===== config.mk =====
export PLATFORM = asap7
export DESIGN_NAME = fetch_ctrl
export DESIGN_NICKNAME = d
export VERILOG_FILES = /design/src/rtl/fetch_ctrl.sv
export SDC_FILE = /design/constraint.sdc
export NUM_CORES = 1
export LEC_CHECK = 0
export CAP_MARGIN = 20
export CORE_MARGIN = 1
export CORE_UTILIZATION = 57
export CORNER = BC
export DETAILED_ROUTE_END_ITERATION = 12
export DONT_BUFFER_PORTS = 1
export GPL_TIMING_DRIVEN = 0
export PLACE_DENSITY_LB_ADDON = 0.25
export SYNTH_ARGS = -nofsm -noshare
export SYNTH_HDL_FRONTEND = slang
export SYNTH_SLANG_ARGS = --single-unit

===== constraint.sdc =====
# times in ps, capacitances in fF
create_clock -name clk -period 245 [get_ports clk]
set_input_delay 12.25 -clock clk [delete_from_list [all_inputs] [get_ports clk]]
set_output_delay 12.25 -clock clk [all_outputs]
set_load 5 [all_outputs]

===== src/rtl/fetch_ctrl.sv =====
// Instruction fetch sequencer: keeps one instruction-memory request in flight and feeds the fetch buffer.
// Redirects take priority over every other event, and stale responses are dropped so they are never delivered.
module fetch_ctrl #(
    parameter logic [63:0] RESET_PC          = 64'h0,
    parameter logic [63:0] PC_STEP           = 64'd8,
    parameter logic [63:0] STALL_INSTRUCTION = 64'h0000_0000_0000_0013
) (
    input  logic        clk,
    input  logic        rst,
    input  logic        stall_in,
    input  logic        redirect_valid,
    input  logic [0:63] redirect_pc,
    output logic        imem_req_valid,
    input  logic        imem_req_ready,
    output logic [0:63] imem_req_addr,
    input  logic        imem_resp_valid,
    input  logic [0:63] imem_resp_data,
    output logic [0:63] ninstruction,
    output logic        halt,
    output logic [0:63] fetch_pc
);

    typedef enum logic [2:0] {IDLE, REQ, WAIT, HOLD, DROP} state_t;

    state_t      state_q, state_d;
    logic [63:0] pc_q, pc_d;
    logic [63:0] hold_q, hold_d;
    logic [63:0] ninstr_q, ninstr_d;
    logic        halt_q, halt_d;
    logic [63:0] redirect_target;

    // Instructions are 8-byte aligned, so the low three address bits are cleared.
    assign redirect_target = redirect_pc & ~64'h7;

    assign imem_req_valid = (state_q == REQ);
    assign imem_req_addr  = pc_q;
    assign fetch_pc       = pc_q;
    assign halt           = halt_q;
    assign ninstruction   = ninstr_q;

    always_ff @(posedge clk) begin
        if (!rst) begin
            state_q  <= IDLE;
            pc_q     <= RESET_PC;
            hold_q   <= '0;
            halt_q   <= 1'b1;
            ninstr_q <= STALL_INSTRUCTION;
        end else begin
            state_q  <= state_d;
            pc_q     <= pc_d;
            hold_q   <= hold_d;
            halt_q   <= halt_d;
            ninstr_q <= ninstr_d;
        end
    end

    always_comb begin
        state_d  = state_q;
        pc_d     = pc_q;
        hold_d   = hold_q;
        halt_d   = 1'b1;
        ninstr_d = STALL_INSTRUCTION;
        if (redirect_valid) begin
            pc_d = redirect_target;
            // A response coinciding with a redirect in DROP retires the stale request, so waiting further would deadlock.
            case (state_q)
                REQ:     state_d = imem_req_ready ? DROP : REQ;
                WAIT:    state_d = imem_resp_valid ? REQ : DROP;
                DROP:    state_d = imem_resp_valid ? REQ : DROP;
                default: begin
                    state_d = REQ;
                    hold_d  = '0;
                end
            endcase
        end else begin
            case (state_q)
                IDLE: state_d = REQ;
                REQ: begin
                    if (imem_req_ready) state_d = WAIT;
                end
                WAIT: begin
                    if (imem_resp_valid) begin
                        if (stall_in) begin
                            hold_d  = imem_resp_data;
                            state_d = HOLD;
                        end else begin
                            halt_d   = 1'b0;
                            ninstr_d = imem_resp_data;
                            pc_d     = pc_q + PC_STEP;
                            state_d  = REQ;
                        end
                    end
                end
                HOLD: begin
                    if (!stall_in) begin
                        halt_d   = 1'b0;
                        ninstr_d = hold_q;
                        pc_d     = pc_q + PC_STEP;
                        state_d  = REQ;
                    end
                end
                DROP: begin
                    if (imem_resp_valid) state_d = REQ;
                end
                default: state_d = IDLE;
            endcase
        end
    end

    // A response is legal only while a request is outstanding (WAIT) or being discarded (DROP).
    always_ff @(posedge clk) begin
        if (rst) begin
            assert (!(imem_resp_valid && (state_q inside {IDLE, REQ, HOLD})));
        end
    end

endmodule


After elaboration in Yosys (flattened, before gate mapping)
Cells that the tools add are included.
- flip-flop bits (word level): 196
- memories: 0
- latch bits: 0
- logic and storage cells: 57
- memory bits (read-only): 0
- bits of input ports: 134
- output and inout port bits: 194
- RAM bits: 0
- bitwise logic cells: 1
- multiplexer cells: 26
- add/sub/neg operators: 1
- reduce and logical (&&, ||, !) cells: 13
- multiply operators: 0
- $lt $le $gt $ge: 0
- eq/ne operators: 10
- shift-type cells: 0
- div/mod/pow operators: 0
- operator list (kind ; count):
    $mux 64 ; 11
    $pmux 64 s2 ; 2
    $add 64x4->64 const B ; 1
    $mux 3 ; 7
    $pmux 3 s5 ; 1
    $ne 3x3->1 const B ; 3
    $reduce_and 4->1 ; 2
    $reduce_bool 2->1 ; 4
    $eq 3x2->1 const B ; 2
    $pmux 3 s2 ; 1
    $ne 2x2->1 const B ; 2
    $reduce_and 2->1 ; 2
    $reduce_or 2->1 ; 2
    $eq 3x1->1 const B ; 1
    $eq 3x3->1 const B ; 1
    $logic_not 3->1 ; 1
    $ne 3x2->1 const B ; 1
    $reduce_bool 3->1 ; 1
    $reduce_or 3->1 ; 1
    $mux 1 ; 2
    $mux 2 ; 1
    $pmux 1 s2 ; 1
    $not 1->1 ; 1

Logic depth before layout (Yosys ltp)
Gate-level depths: netlist (run 1).
- depth after elaboration: 5
- mapped depth: 10

Worst setup path before layout (run 1)
Ideal clock, no wire load.
- path type: flip-flop to flip-flop
- start point: reg pc_q[11], in the netlist fetch_pc[52]
- end point: reg pc_q[50], in the netlist fetch_pc[13]
- data required time: 229.8 ps
- setup time: 15.2 ps
- clock period less this slack: 252.0 ps
- cell stages (with the launch flop): 9
- data arrival time: 236.8 ps
- path slack: -7.0 ps
- path buffers: 2
- cell sequence: DFFHQNx1 > OR5x1 > OR5x1 > BUFx3 > OR4x1 > BUFx6f > OR4x1 > NAND2x1 > AO21x1
- word-level cells in the longest chain between the ends: 5
- ends and longest elaborated chain (element ; RTL line ; RTL):
    from (decl) ; 26 ; logic [63:0] pc_q, pc_d;
    from (signal assigned) ; 50 ; pc_q <= pc_d;
    $add 64x4->64 (*) ; 89, 98 ;
    $mux 64 (*) ; 83, 95 ;
    $mux 64 ; 82 ; if (imem_resp_valid) begin
    $pmux 64 s2 (*) ; 76 ; case (state_q)
    $mux 64 (*) ; 63 ; if (redirect_valid) begin
Every way passes the cells marked *; elsewhere a longest branch is shown, timed or not. The select of a mux whose other input is x is not followed.
A chain may end at the register's enable or synchronous reset.

Worst setup path in the final report (run 1)
- start point: reg pc_q[13], in the netlist fetch_pc[50]
- end point: reg pc_q[50], in the netlist fetch_pc[13]
Same word-level chain as after synthesis.

==> run metrics, run 1 <==
YS warnings 1; Flop pwr share 0.430; MaxCap Viol Count 0; Overall Global Routing Usage 0.156; dpl ws -21.9 ps; grt total ovfl 0; RSZ-0062 raised after global routing true; Skew-Pair Late Insertion Delay 66 ps; number of cells on the worst hold path 6; routed vias/inst just under 8; internal power 1.96 mW; CP Data Arrival Time 313 ps; CTS Buf Count 17; asr flop ratio synth 0; post-layout minimum cycle time 257 ps; CORE AREA approximately 250 µm²; failing checks negative setup slack; wire length on M2 between 1000 and 1500 µm; Worst Tran Pin Value 72.0 ps; HP Class input port to register; crit path launch fetch_pc[50]; Top FF cell, synth DFFHQNx1; period utilization 1.05; Synth Instances 1,196; worst hold margin ~1.7 ps; status finished with violations; Setup TNS -92.7 ps; ANT nets after route 0; Area Growth Syn to Fin 38.6%; Worst setup EP type register; M3 WL 2540 µm; wire per inst between 2 and 3 µm; Setup violations, final 19; Vias around 15,000; number of port buffers 0; Worst VDD drop 7030 µV; largest net degree at the start of global routing 22; row cnt a little under 60; Critical Path Start Type register; Initial Util 0.579; Setup Crit Path Kind register to register; chip width 17.8 µm; Starting DRT DRC Count 460; Synth Cell Area 143 µm²; FF-to-FF setup slack -12 ps; Max Slew Vio Count 0; ant diodes 0; Final WS setup -11.7 ps; P_sw 0.939 mW; CP max stage delay 43 ps; reg2reg path depth 8; Slowest-stage cell, CP DFFHQNx1; worst reg2reg path endpoint fetch_pc[13]; CTS tree built; Switching Share 0.323; Tot Pwr 2.90 mW; wire length on M4 778 µm; DIE AREA 318 µm²; worst path required time approximately 300 ps; Lkg Pwr 125 nW; Reg-to-Reg Start fetch_pc[50]; Worst-path clk slew ~16 ps; Clock Power Share 0.364; Num Clock Sinks around 190; Rel. slew slack 0.775; I/O pins 328; die height about 18 µm; Longest Clk Path Bufs 2; first-pass GRT wire length between 6000 and 7000 µm; combinational power share 0.206; Seq/Total Area, Yosys 0.394; HPWL after detailed placement 2860 µm; Yosys reg bits 193; Final #Nets 1,939; Avg Cell Area, Syn between 0.1 and 0.15 µm²; end point of the critical path fetch_pc[13]; share of cells above drive strength 1 0.550; # DRC 0; drt first pass iters 4; Routed WL approximately 5000 µm; Post-Route Skew 6.11 ps; Fin. Hold Viols 0; root buf cell BUFx4; Final GP Congestion 0.606; cell chain of the critical path OR5x1 -> OR5x1 -> BUFx3 -> OR4x1 -> BUFx6f -> OR4x1 -> NAND2x1 -> AO21x1; Netlist cell types 35; vias in the first global route 12,078; Power per Cell Area approximately 15,000 nW/µm²; maximum fanout along the worst path 7; Achievable Freq a little under 4000 MHz; Max H-tree Level 4
per-layer routing:
metal  part of all wire  track usage
M6                    0            0
M7                    0            0
M3                 0.51        0.327
M4                 0.16       0.0636
M2                 0.28        0.321
M5                0.052       0.0482
critical path, delay by kind of cell (launching register included):
family | cells | cell delay, ps
and+or+nand+nor | 5 | 148
AOI/OAI and AO/OA | 1 | 14
buffers and inverters | 2 | 40
DFF | 1 | 43
sequential cells by signal, indices dropped and copies added (netlist names):
register and flops:
hold_q 64, ninstruction 64, fetch_pc 61, state_q 3, halt 1
Yosys cell counts (3+ instances only):
cell type,instances,area share
AND2x2,93,0.057
AND3x1,18,0.011
AND4x1,4,0.0029
AND5x1,3,0.0024
AO21x1,39,0.024
AO221x1,3,0.0031
AO22x1,10,0.0092
AO32x1,135,0.11
AOI21x1,8,0.0065
BUFx2,149,0.076
BUFx3,3,0.0018
DFFHQNx1,193,0.39
INVx1,206,0.063
NAND2x1,30,0.018
NOR2x1,39,0.024
NOR3x1,3,0.0034
OA211x2,29,0.024
OA21x2,49,0.035
OAI21x1,26,0.021
OR2x2,18,0.011
OR3x1,44,0.027
OR4x1,58,0.041
OR5x1,15,0.012
XNOR2x2,10,0.011
area by class of cell:
class	instances	area [µm²]
Buffer	153	11.5
Tie cell	6	0.262
Tap cell	116	3.38
Inverter	206	9.05
Clock buffer	18	3.48
Clock inverter	14	3.99
Timing Repair Buffer	585	43.1
Sequential cell	193	56.4
Multi-Input combinational cell	643	66.9
Fill cell	937	48.9
stage by stage:
step                instance area (µm²)  utilization  instances
floorplan                           143            -       1201
global placement                    147        0.594       1317
detailed placement                  147        0.594       1317
CTS                                 176        0.713       1641
global route                        198        0.802       1934
finish                              198        0.802       1934
kinds of logic after synthesis:
| family | after synthesis | share of synthesized area |
|---|---|---|
| buf+inv | 359 | 0.142 |
| xor+xnor | 11 | 0.0124 |
| compound gates | 303 | 0.238 |
| fa+ha+maj | 1 | 0.000918 |
| flops | 193 | 0.394 |
| simple gates | 328 | 0.213 |
| other cells | 1 | 0.000306 |
cell usage in the layout, fill, tap and decap left out, drive strengths merged, types with 4 or more instances in the layout:
cell / n
BUF: 756
INV: 210
DFFHQN: 193
AO32: 135
AND2: 93
OR4: 58
OA21: 49
OR3: 45
AO21: 39
NOR2: 39
NAND2: 30
OA211: 29
OAI21: 26
AND3: 19
OR2: 18
OR5: 15
XNOR2: 11
AO22: 10
CKINVDC: 10
AOI21: 8
TIELO: 6
AND4: 4
worst min path at each step:
stage                         start            to  slack, ps
floorplan            redirect_pc[0]   fetch_pc[0]         15
global placement     redirect_pc[0]   fetch_pc[0]         16
detailed placement   redirect_pc[0]   fetch_pc[0]         16
CTS                 redirect_pc[15]  fetch_pc[15]        -39
global route        redirect_pc[12]  fetch_pc[12]        0.4
finish              redirect_pc[45]  fetch_pc[45]          2
repair_timing:
| action | CTS | global route |
|---|---|---|
| hold buffers | 275 | 286 |
| gates resized for setup | 14 | 20 |
| endpoints found under the setup margin | 117 | 121 |
| pin swaps | 8 | 18 |
| cloned | 0 | 1 |
| hold endpoints to repair | 193 | 176 |
| setup buffers | 17 | 7 |
power groups by stage:
stage | clock, mW | combinational (mW) | sequential, mW
after floorplan | 0 | 0.324 | 1.29
final | 1.06 | 0.599 | 1.25
after CTS | 1.04 | 0.477 | 1.25
after global placement | 0 | 0.365 | 1.29
after detailed placement | 0 | 0.367 | 1.29
after global routing | 1.08 | 0.613 | 1.25
Power figures use the tool's default switching activity.
==> run 2: changes to the inputs <==
- ABC_AREA: default -> 1
- CORE_UTILIZATION: 57 -> 60
- clock period: 245 -> 320 ps (I/O delays scaled with it)
==> run 2 against run 1 <==
Combinational power increased by 14%. Critical endpoint is now fetch_pc[29]. Register-to-register slack gained 68 ps. Global-route usage is 0.47 points higher. Clock skew grew 0.32 ps. The run now ends clean. Sequential power is 20% lower. Maximum frequency is 2.5% lower. Hold slack better by 0.11 ps. Critical path depth rose by 4.
==> run metrics, run 2 <==
root buf cell BUFx4 (unchanged); Max Slew Vio Count 0 (unchanged); internal power 1.65 mW (was 1.96 mW); worst hold margin 1.84 ps (was 1.73 ps); number of port buffers 0 (unchanged); combinational power share 0.273 (was 0.206); Worst setup EP type register (unchanged); CORE AREA 285 µm² (was 247 µm²); Worst Tran Pin Value 70.8 ps (was 72.0 ps); Fin. Hold Viols 0 (unchanged); Post-Route Skew 6.42 ps (was 6.11 ps); HPWL after detailed placement 3380 µm (was 2860 µm); RSZ-0062 raised after global routing false (was true); share of cells above drive strength 1 0.439 (was 0.550); chip width 19.1 µm (was 17.8 µm); Longest Clk Path Bufs 2 (unchanged); routed vias/inst 7.31 (was 7.74); Lkg Pwr 140 nW (was 125 nW); wire length on M2 1610 µm (was 1390 µm); post-route insts no fill 2,258 (was 1,934); vias in the first global route 14,031 (was 12,078); Max H-tree Level 4 (unchanged); Slowest-stage cell, CP DFFHQNx1 (unchanged); first-pass GRT wire length 7350 µm (was 6380 µm); cell chain of the critical path INVx2 -> NAND2x2 -> OA21x2 -> AOI21x1 -> BUFx3 -> BUFx3 -> OAI21x1 -> BUFx2 -> AO21x1 -> BUFx2 -> AOI21x1 -> BUFx2 (was OR5x1 -> OR5x1 -> BUFx3 -> OR4x1 -> BUFx6f -> OR4x1 -> NAND2x1 -> AO21x1); postcts setup bufs 0 (was 17); # DRC 0 (unchanged); Area Growth Syn to Fin 30.4% (was 38.6%); asr flop ratio synth 0 (unchanged); Setup TNS 0 ps (was -92.7 ps); Finished Core Util 0.800 (was 0.802); largest net degree at the start of global routing 19 (was 22); Synth top area share 0.322 (was 0.394); Max Used Layer M6; I/O pins 328 (unchanged); most common cell after layout, fill and taps aside BUFx2 (unchanged); Initial Util 0.614 (was 0.579); status finished clean (was finished with violations); register area 56.3 µm² (was 56.4 µm²); most used cell, CP BUFx2; CTS tree built (unchanged); MaxCap Viol Count 0 (unchanged); Routed WL 5570 µm (was 4970 µm); worst path required time 375 ps (was 301 ps); Num Clock Sinks 193 (unchanged); Power per Cell Area 10,900 nW/µm² (was 14,700 nW/µm²); synth cell count leaders NAND2x1, INVx1, DFFHQNx1, NOR2x1, BUFx2 (was INVx1, DFFHQNx1, BUFx2, AO32x1, AND2x2); Synth Cell Area 175 µm² (was 143 µm²); Starting DRT DRC Count 320 (was 460); Overall Global Routing Usage 0.160 (was 0.156); drt first pass iters 6 (was 4); Synth Instances 1,514 (was 1,196); CP max stage delay 49 ps (was 43 ps); P_sw 0.844 mW (was 0.939 mW); HP Class input port to register (unchanged); post-layout minimum cycle time 263 ps (was 257 ps); synth top area cells DFFHQNx1, NAND2x1, NOR2x1, INVx1, BUFx2 (was DFFHQNx1, AO32x1, BUFx2, INVx1, AND2x2); M3 WL 2810 µm (was 2540 µm); Switching Share 0.338 (was 0.323); Skew-Pair Late Insertion Delay 67 ps (was 66 ps); Seq/Total Area, Yosys 0.322 (was 0.394); Vias 16,497 (was 14,976); Flop pwr share 0.400 (was 0.430); Top FF cell, synth DFFHQNx1 (unchanged); ant diodes 0 (unchanged); CP Data Arrival Time 318 ps (was 313 ps); most frequent cells in the layout BUFx2, NAND2x1, INVx1, DFFHQNx1, NOR2x1 (was BUFx2, INVx1, DFFHQNx1, AO32x1, AND2x2); Worst-path clk slew 16 ps (about the same); ANT nets after route 0 (unchanged); cell taking the most area after synthesis DFFHQNx1 (unchanged); YS warnings 1 (unchanged); Worst VDD drop 5750 µV (was 7030 µV); maximum fanout along the worst path 10 (was 7); Netlist cell types 35 (unchanged); Avg Cell Area, Syn 0.115 µm² (was 0.119 µm²); dpl cells 1,643 (was 1,317); Final GP Congestion 0.632 (was 0.606); wire per inst 2.47 µm (was 2.57 µm); Final #Nets 2,255 (was 1,939); Clock Power Share 0.327 (was 0.364); grt total ovfl 0 (unchanged); Setup Crit Path Kind register to register (unchanged); top-count cell post-synth NAND2x1 (was INVx1); DIE AREA 364 µm² (was 318 µm²); Multi-input gate area 96.6 µm² (was 66.9 µm²); CTS Buf Count 17 (unchanged); Rel. slew slack 0.779 (was 0.775); wire length on M4 756 µm (was 778 µm); row cnt 62 (was 58); Setup violations, final 0 (was 19); Achievable Freq 3800 MHz (was 3900 MHz); period utilization 0.822 (was 1.05); FILL cells 1,205 (was 937); die height 19.1 µm (was 17.8 µm); Critical Path Start Type register (unchanged); Yosys reg bits 193 (unchanged)
==> run 2: layer usage <==
layer | global-route usage | vias to the layer above
M3 | 0.337 | 1696
M7 | 0 | -
M6 | 0 | 0
M5 | 0.0665 | 6
M2 | 0.326 | 8435
M4 | 0.0516 | 388
M1 | - | 5972
==> run 2: path summary, 6_finish.rpt <==
| path | startpoint | endpoint | slack [ps] | depth (start not counted) |
|---|---|---|---|---|
| worst max-delay path | state_q[1] | fetch_pc[29] | 57 | 12 |
| worst min-delay path | imem_resp_data[23] | ninstruction[23] | 2 | 5 |
| worst max register to register | state_q[1] | fetch_pc[29] | 57 | 12 |
| worst min register to register | hold_q[4] | hold_q[4] | 49 | 3 |
==> run 2: cells by family (layout without fill, tap and decap cells) <==
family | Yosys count | after routing | share of synthesized area
AND/OR/NAND/NOR | 571 | 571 | 0.295
flip-flops | 193 | 193 | 0.322
AO/OA/AOI/OAI | 352 | 352 | 0.241
buffers and inverters | 379 | 994 | 0.125
other | 1 | 6 | 0.000250
XOR/XNOR | 18 | 18 | 0.0165
==> run 2: final cells by class <==
class,instances,share of cell area
Tie cell,6,0.00115
Timing Repair Buffer,583,0.186
Buffer,156,0.0530
Inverter,223,0.0430
Tap cell,124,0.0159
Clock inverter,10,0.0105
Multi-Input combinational cell,941,0.424
Sequential cell,193,0.247
Clock buffer,22,0.0191
==> run 2: stage by stage <==
stage               total power, mW  worst slack [ps]  area (µm²)
detailed placement             1.52              86.5         179
global placement               1.51              86.1         179
floorplan                      1.47               112         175
global route                   2.53              50.3         228
finish                         2.49              56.8         228
CTS                            2.38              68.2         210
==> run 2: timing repair <==
action,CTS,global route
hold endpoints to repair,193,118
resized for setup,0,0
hold buffers,336,247
==> run 2: power by group through the flow <==
stage	Clock (mW)	Sequential, mW	Combinational [mW]
after floorplan	0	1.02	0.441
after global placement	0	1.03	0.485
after detailed placement	0	1.03	0.487
after CTS	0.804	0.998	0.576
after global routing	0.833	0.999	0.697
final	0.816	0.998	0.680
==> run 2: worst max-delay path, delay by kind of cell, from the launching register on <==
kind | cells | cell delay, ps
flip-flops | 1 | 49
buffers and inverters | 6 | 113
AO/OA/AOI/OAI | 5 | 72
AND/OR/NAND/NOR | 1 | 14
==> run 3: changes to the inputs <==
- ABC_AREA: 1 -> 0
- clock period: 320 -> 260 ps (I/O delays scaled with it)
==> run 3 against run 2 <==
First-iteration DRC count rose by 28%. Sequential cell count unchanged. The run now ends with negative setup slack unresolved. Highest routed layer is now M7. Critical path depth is 3 lower.
==> run metrics, run 3 (synthesis gave the netlist of run 1 again) <==
post-layout minimum cycle time 269 ps (was 263 ps); drt first pass iters 4 (was 6); row cnt 56 (was 62); Skew-Pair Late Insertion Delay 68 ps (was 67 ps); busiest grt layer M2 (was M3); crit path launch fetch_pc[54] (was state_q[1]); grt M3 use 0.335 (was 0.337); Vias 15,151 (was 16,497); number of port buffers 0 (unchanged); Setup violations, final 7 (was 0); M2 GRT Util 0.341 (was 0.326); CTS Buf Count 17 (unchanged); Power per Cell Area 14,100 nW/µm² (was 10,900 nW/µm²); most common cell after layout, fill and taps aside BUFx2 (unchanged); period utilization 1.03 (was 0.822); placed cell area 146 µm² (was 179 µm²); Final #Nets 1,925 (was 2,255); Clock Power Share 0.373 (was 0.327); grt total ovfl 0 (unchanged); Achievable Freq 3720 MHz (was 3800 MHz); # DRC 0 (unchanged); Starting DRT DRC Count 409 (was 320); routed vias/inst 7.91 (was 7.31); chip width 17.4 µm (was 19.1 µm); MaxCap Viol Count 0 (unchanged); Worst VDD drop 8020 µV (was 5750 µV); Setup Crit Path Kind register to register (unchanged); I/O pins 328 (unchanged); most frequent cells in the layout BUFx2, INVx1, DFFHQNx1, AO32x1, AND2x2 (was BUFx2, NAND2x1, INVx1, DFFHQNx1, NOR2x1); Worst-path clk slew 20 ps (was 16 ps); Rel. slew slack 0.798 (was 0.779); Layout Cell Area excl Fill 196 µm² (was 228 µm²); Routed WL 5010 µm (was 5570 µm); Reg-to-Reg Start fetch_pc[54] (was state_q[1]); Switching Share 0.330 (was 0.338); Flop pwr share 0.425 (was 0.400); Final WS setup -8.60 ps (was 56.8 ps); post-route insts no fill 1,916 (was 2,258); Area Growth Syn to Fin 37.4% (was 30.4%); HP Class input port to register (unchanged); RSZ-0062 raised after global routing true (was false); CORE AREA 233 µm² (was 285 µm²); root buf cell BUFx4 (unchanged); maximum fanout along the worst path 6 (was 10); Setup TNS -26.8 ps (was 0 ps); Lkg Pwr 123 nW (was 140 nW); ant diodes 0 (unchanged); ANT nets after route 0 (unchanged); Overall Global Routing Usage 0.161 (was 0.160); failing checks negative setup slack; Worst Tran Pin Value 64.6 ps (was 70.8 ps); Max Slew Vio Count 0 (unchanged); Final GP Congestion 0.585 (was 0.632); Post-Route Skew 7.26 ps (was 6.42 ps); combinational power share 0.202 (was 0.273); wire per inst 2.61 µm (was 2.47 µm); P_sw 0.914 mW (was 0.844 mW); hold_sp redirect_pc[29] (was imem_resp_data[23]); HPWL after detailed placement 2820 µm (was 3380 µm); CP Data Arrival Time 332 ps (was 318 ps); CTS tree built (unchanged); Initial Util 0.614 (about the same); share of cells above drive strength 1 0.539 (was 0.439); dpl cells 1,313 (was 1,643); Worst setup EP type register (unchanged); Max H-tree Level 4 (unchanged); first-pass GRT wire length 6240 µm (was 7350 µm); Critical Path Start Type register (unchanged); largest net degree at the start of global routing 24 (was 19); Longest Clk Path Bufs 2 (unchanged); GR Util M4 0.0576 (was 0.0516); die height 17.4 µm (was 19.1 µm); worst path required time 324 ps (was 375 ps); Fin. Hold Viols 0 (unchanged); internal power 1.85 mW (was 1.65 mW); Num Clock Sinks 193 (unchanged); DIE AREA 304 µm² (was 364 µm²); vias in the first global route 11,959 (was 14,031); status finished with violations (was finished clean)
## run 3: cell types whose count changed in the layout (fill, tap and decap cells not counted), moves of 16 or more
cell     before  now
AO32x1       64  135
AOI21x1      77    8
NAND2x1     294   30
NOR2x1      147   38
OA211x2       2   29
OA21x2       33   49
OAI21x1      58   26
OAI22x1      50    0
OR2x2         2   18
OR3x1         1   44
OR4x1         3   54
XOR2x2       18    0
## run 3: final cells by class
class | count | area [µm²]
tap | 112 | 3.27
clock buffer | 17 | 3.37
clock inverter | 15 | 4.18
buffer | 153 | 11.3
tie | 6 | 0.262
sequential | 193 | 56.4
multi-input combinational | 643 | 66.6
fill | 876 | 36.3
inverter | 206 | 9.03
timing repair buffer | 571 | 42.1
## run 3: path summary, 6_finish.rpt
kind                   to  slack, ps  cells past startpoint
max          fetch_pc[25]         -9                      9
min          fetch_pc[29]          1                      5
max reg2reg  fetch_pc[25]         -9                      9
min reg2reg    hold_q[28]         44                      2
## run 3: repair_timing
item | in CTS | in global routing
gates resized for setup | 4 | 14
setup buffers | 8 | 10
hold buffers | 271 | 282
hold endpoints to repair | 193 | 177
setup endpoints to repair | 13 | 96
pin swaps | 0 | 8
## run 3: critical path: stages (launching register included)
cell      delay, ps
DFFHQNx2         48
OR5x1            36
OR5x1            33
BUFx3            18
OR4x1            38
BUFx6f           21
BUFx6f           15
OR3x1            21
AND3x1           13
OA21x2           17
## run 3: routing by layer
metal	vias up	routed length [µm]
M1	5294	-
M2	7628	1370
M3	1896	2540
M4	323	809
M5	8	282
M6	2	2
M7	-	4
## run 3: power groups by stage
stage | logic [mW] | registers, mW | clock network (mW)
final | 0.560 | 1.18 | 1.03
after global routing | 0.572 | 1.18 | 1.05
after CTS | 0.442 | 1.18 | 1.02
after global placement | 0.343 | 1.22 | 0
after floorplan | 0.305 | 1.21 | 0
after detailed placement | 0.345 | 1.22 | 0
## run 3: per-stage QoR
stage	setup slack, ps	power [mW]	util	hold WS [ps]
global route	-9.13	2.80	0.844	0.552
global placement	-9.53	1.56	0.629	17.0
CTS	0.701	2.64	0.750	-37.9
floorplan	8.04	1.52	-	16.1
detailed placement	-10.7	1.56	0.629	17.3
finish	-8.60	2.77	0.844	1.40
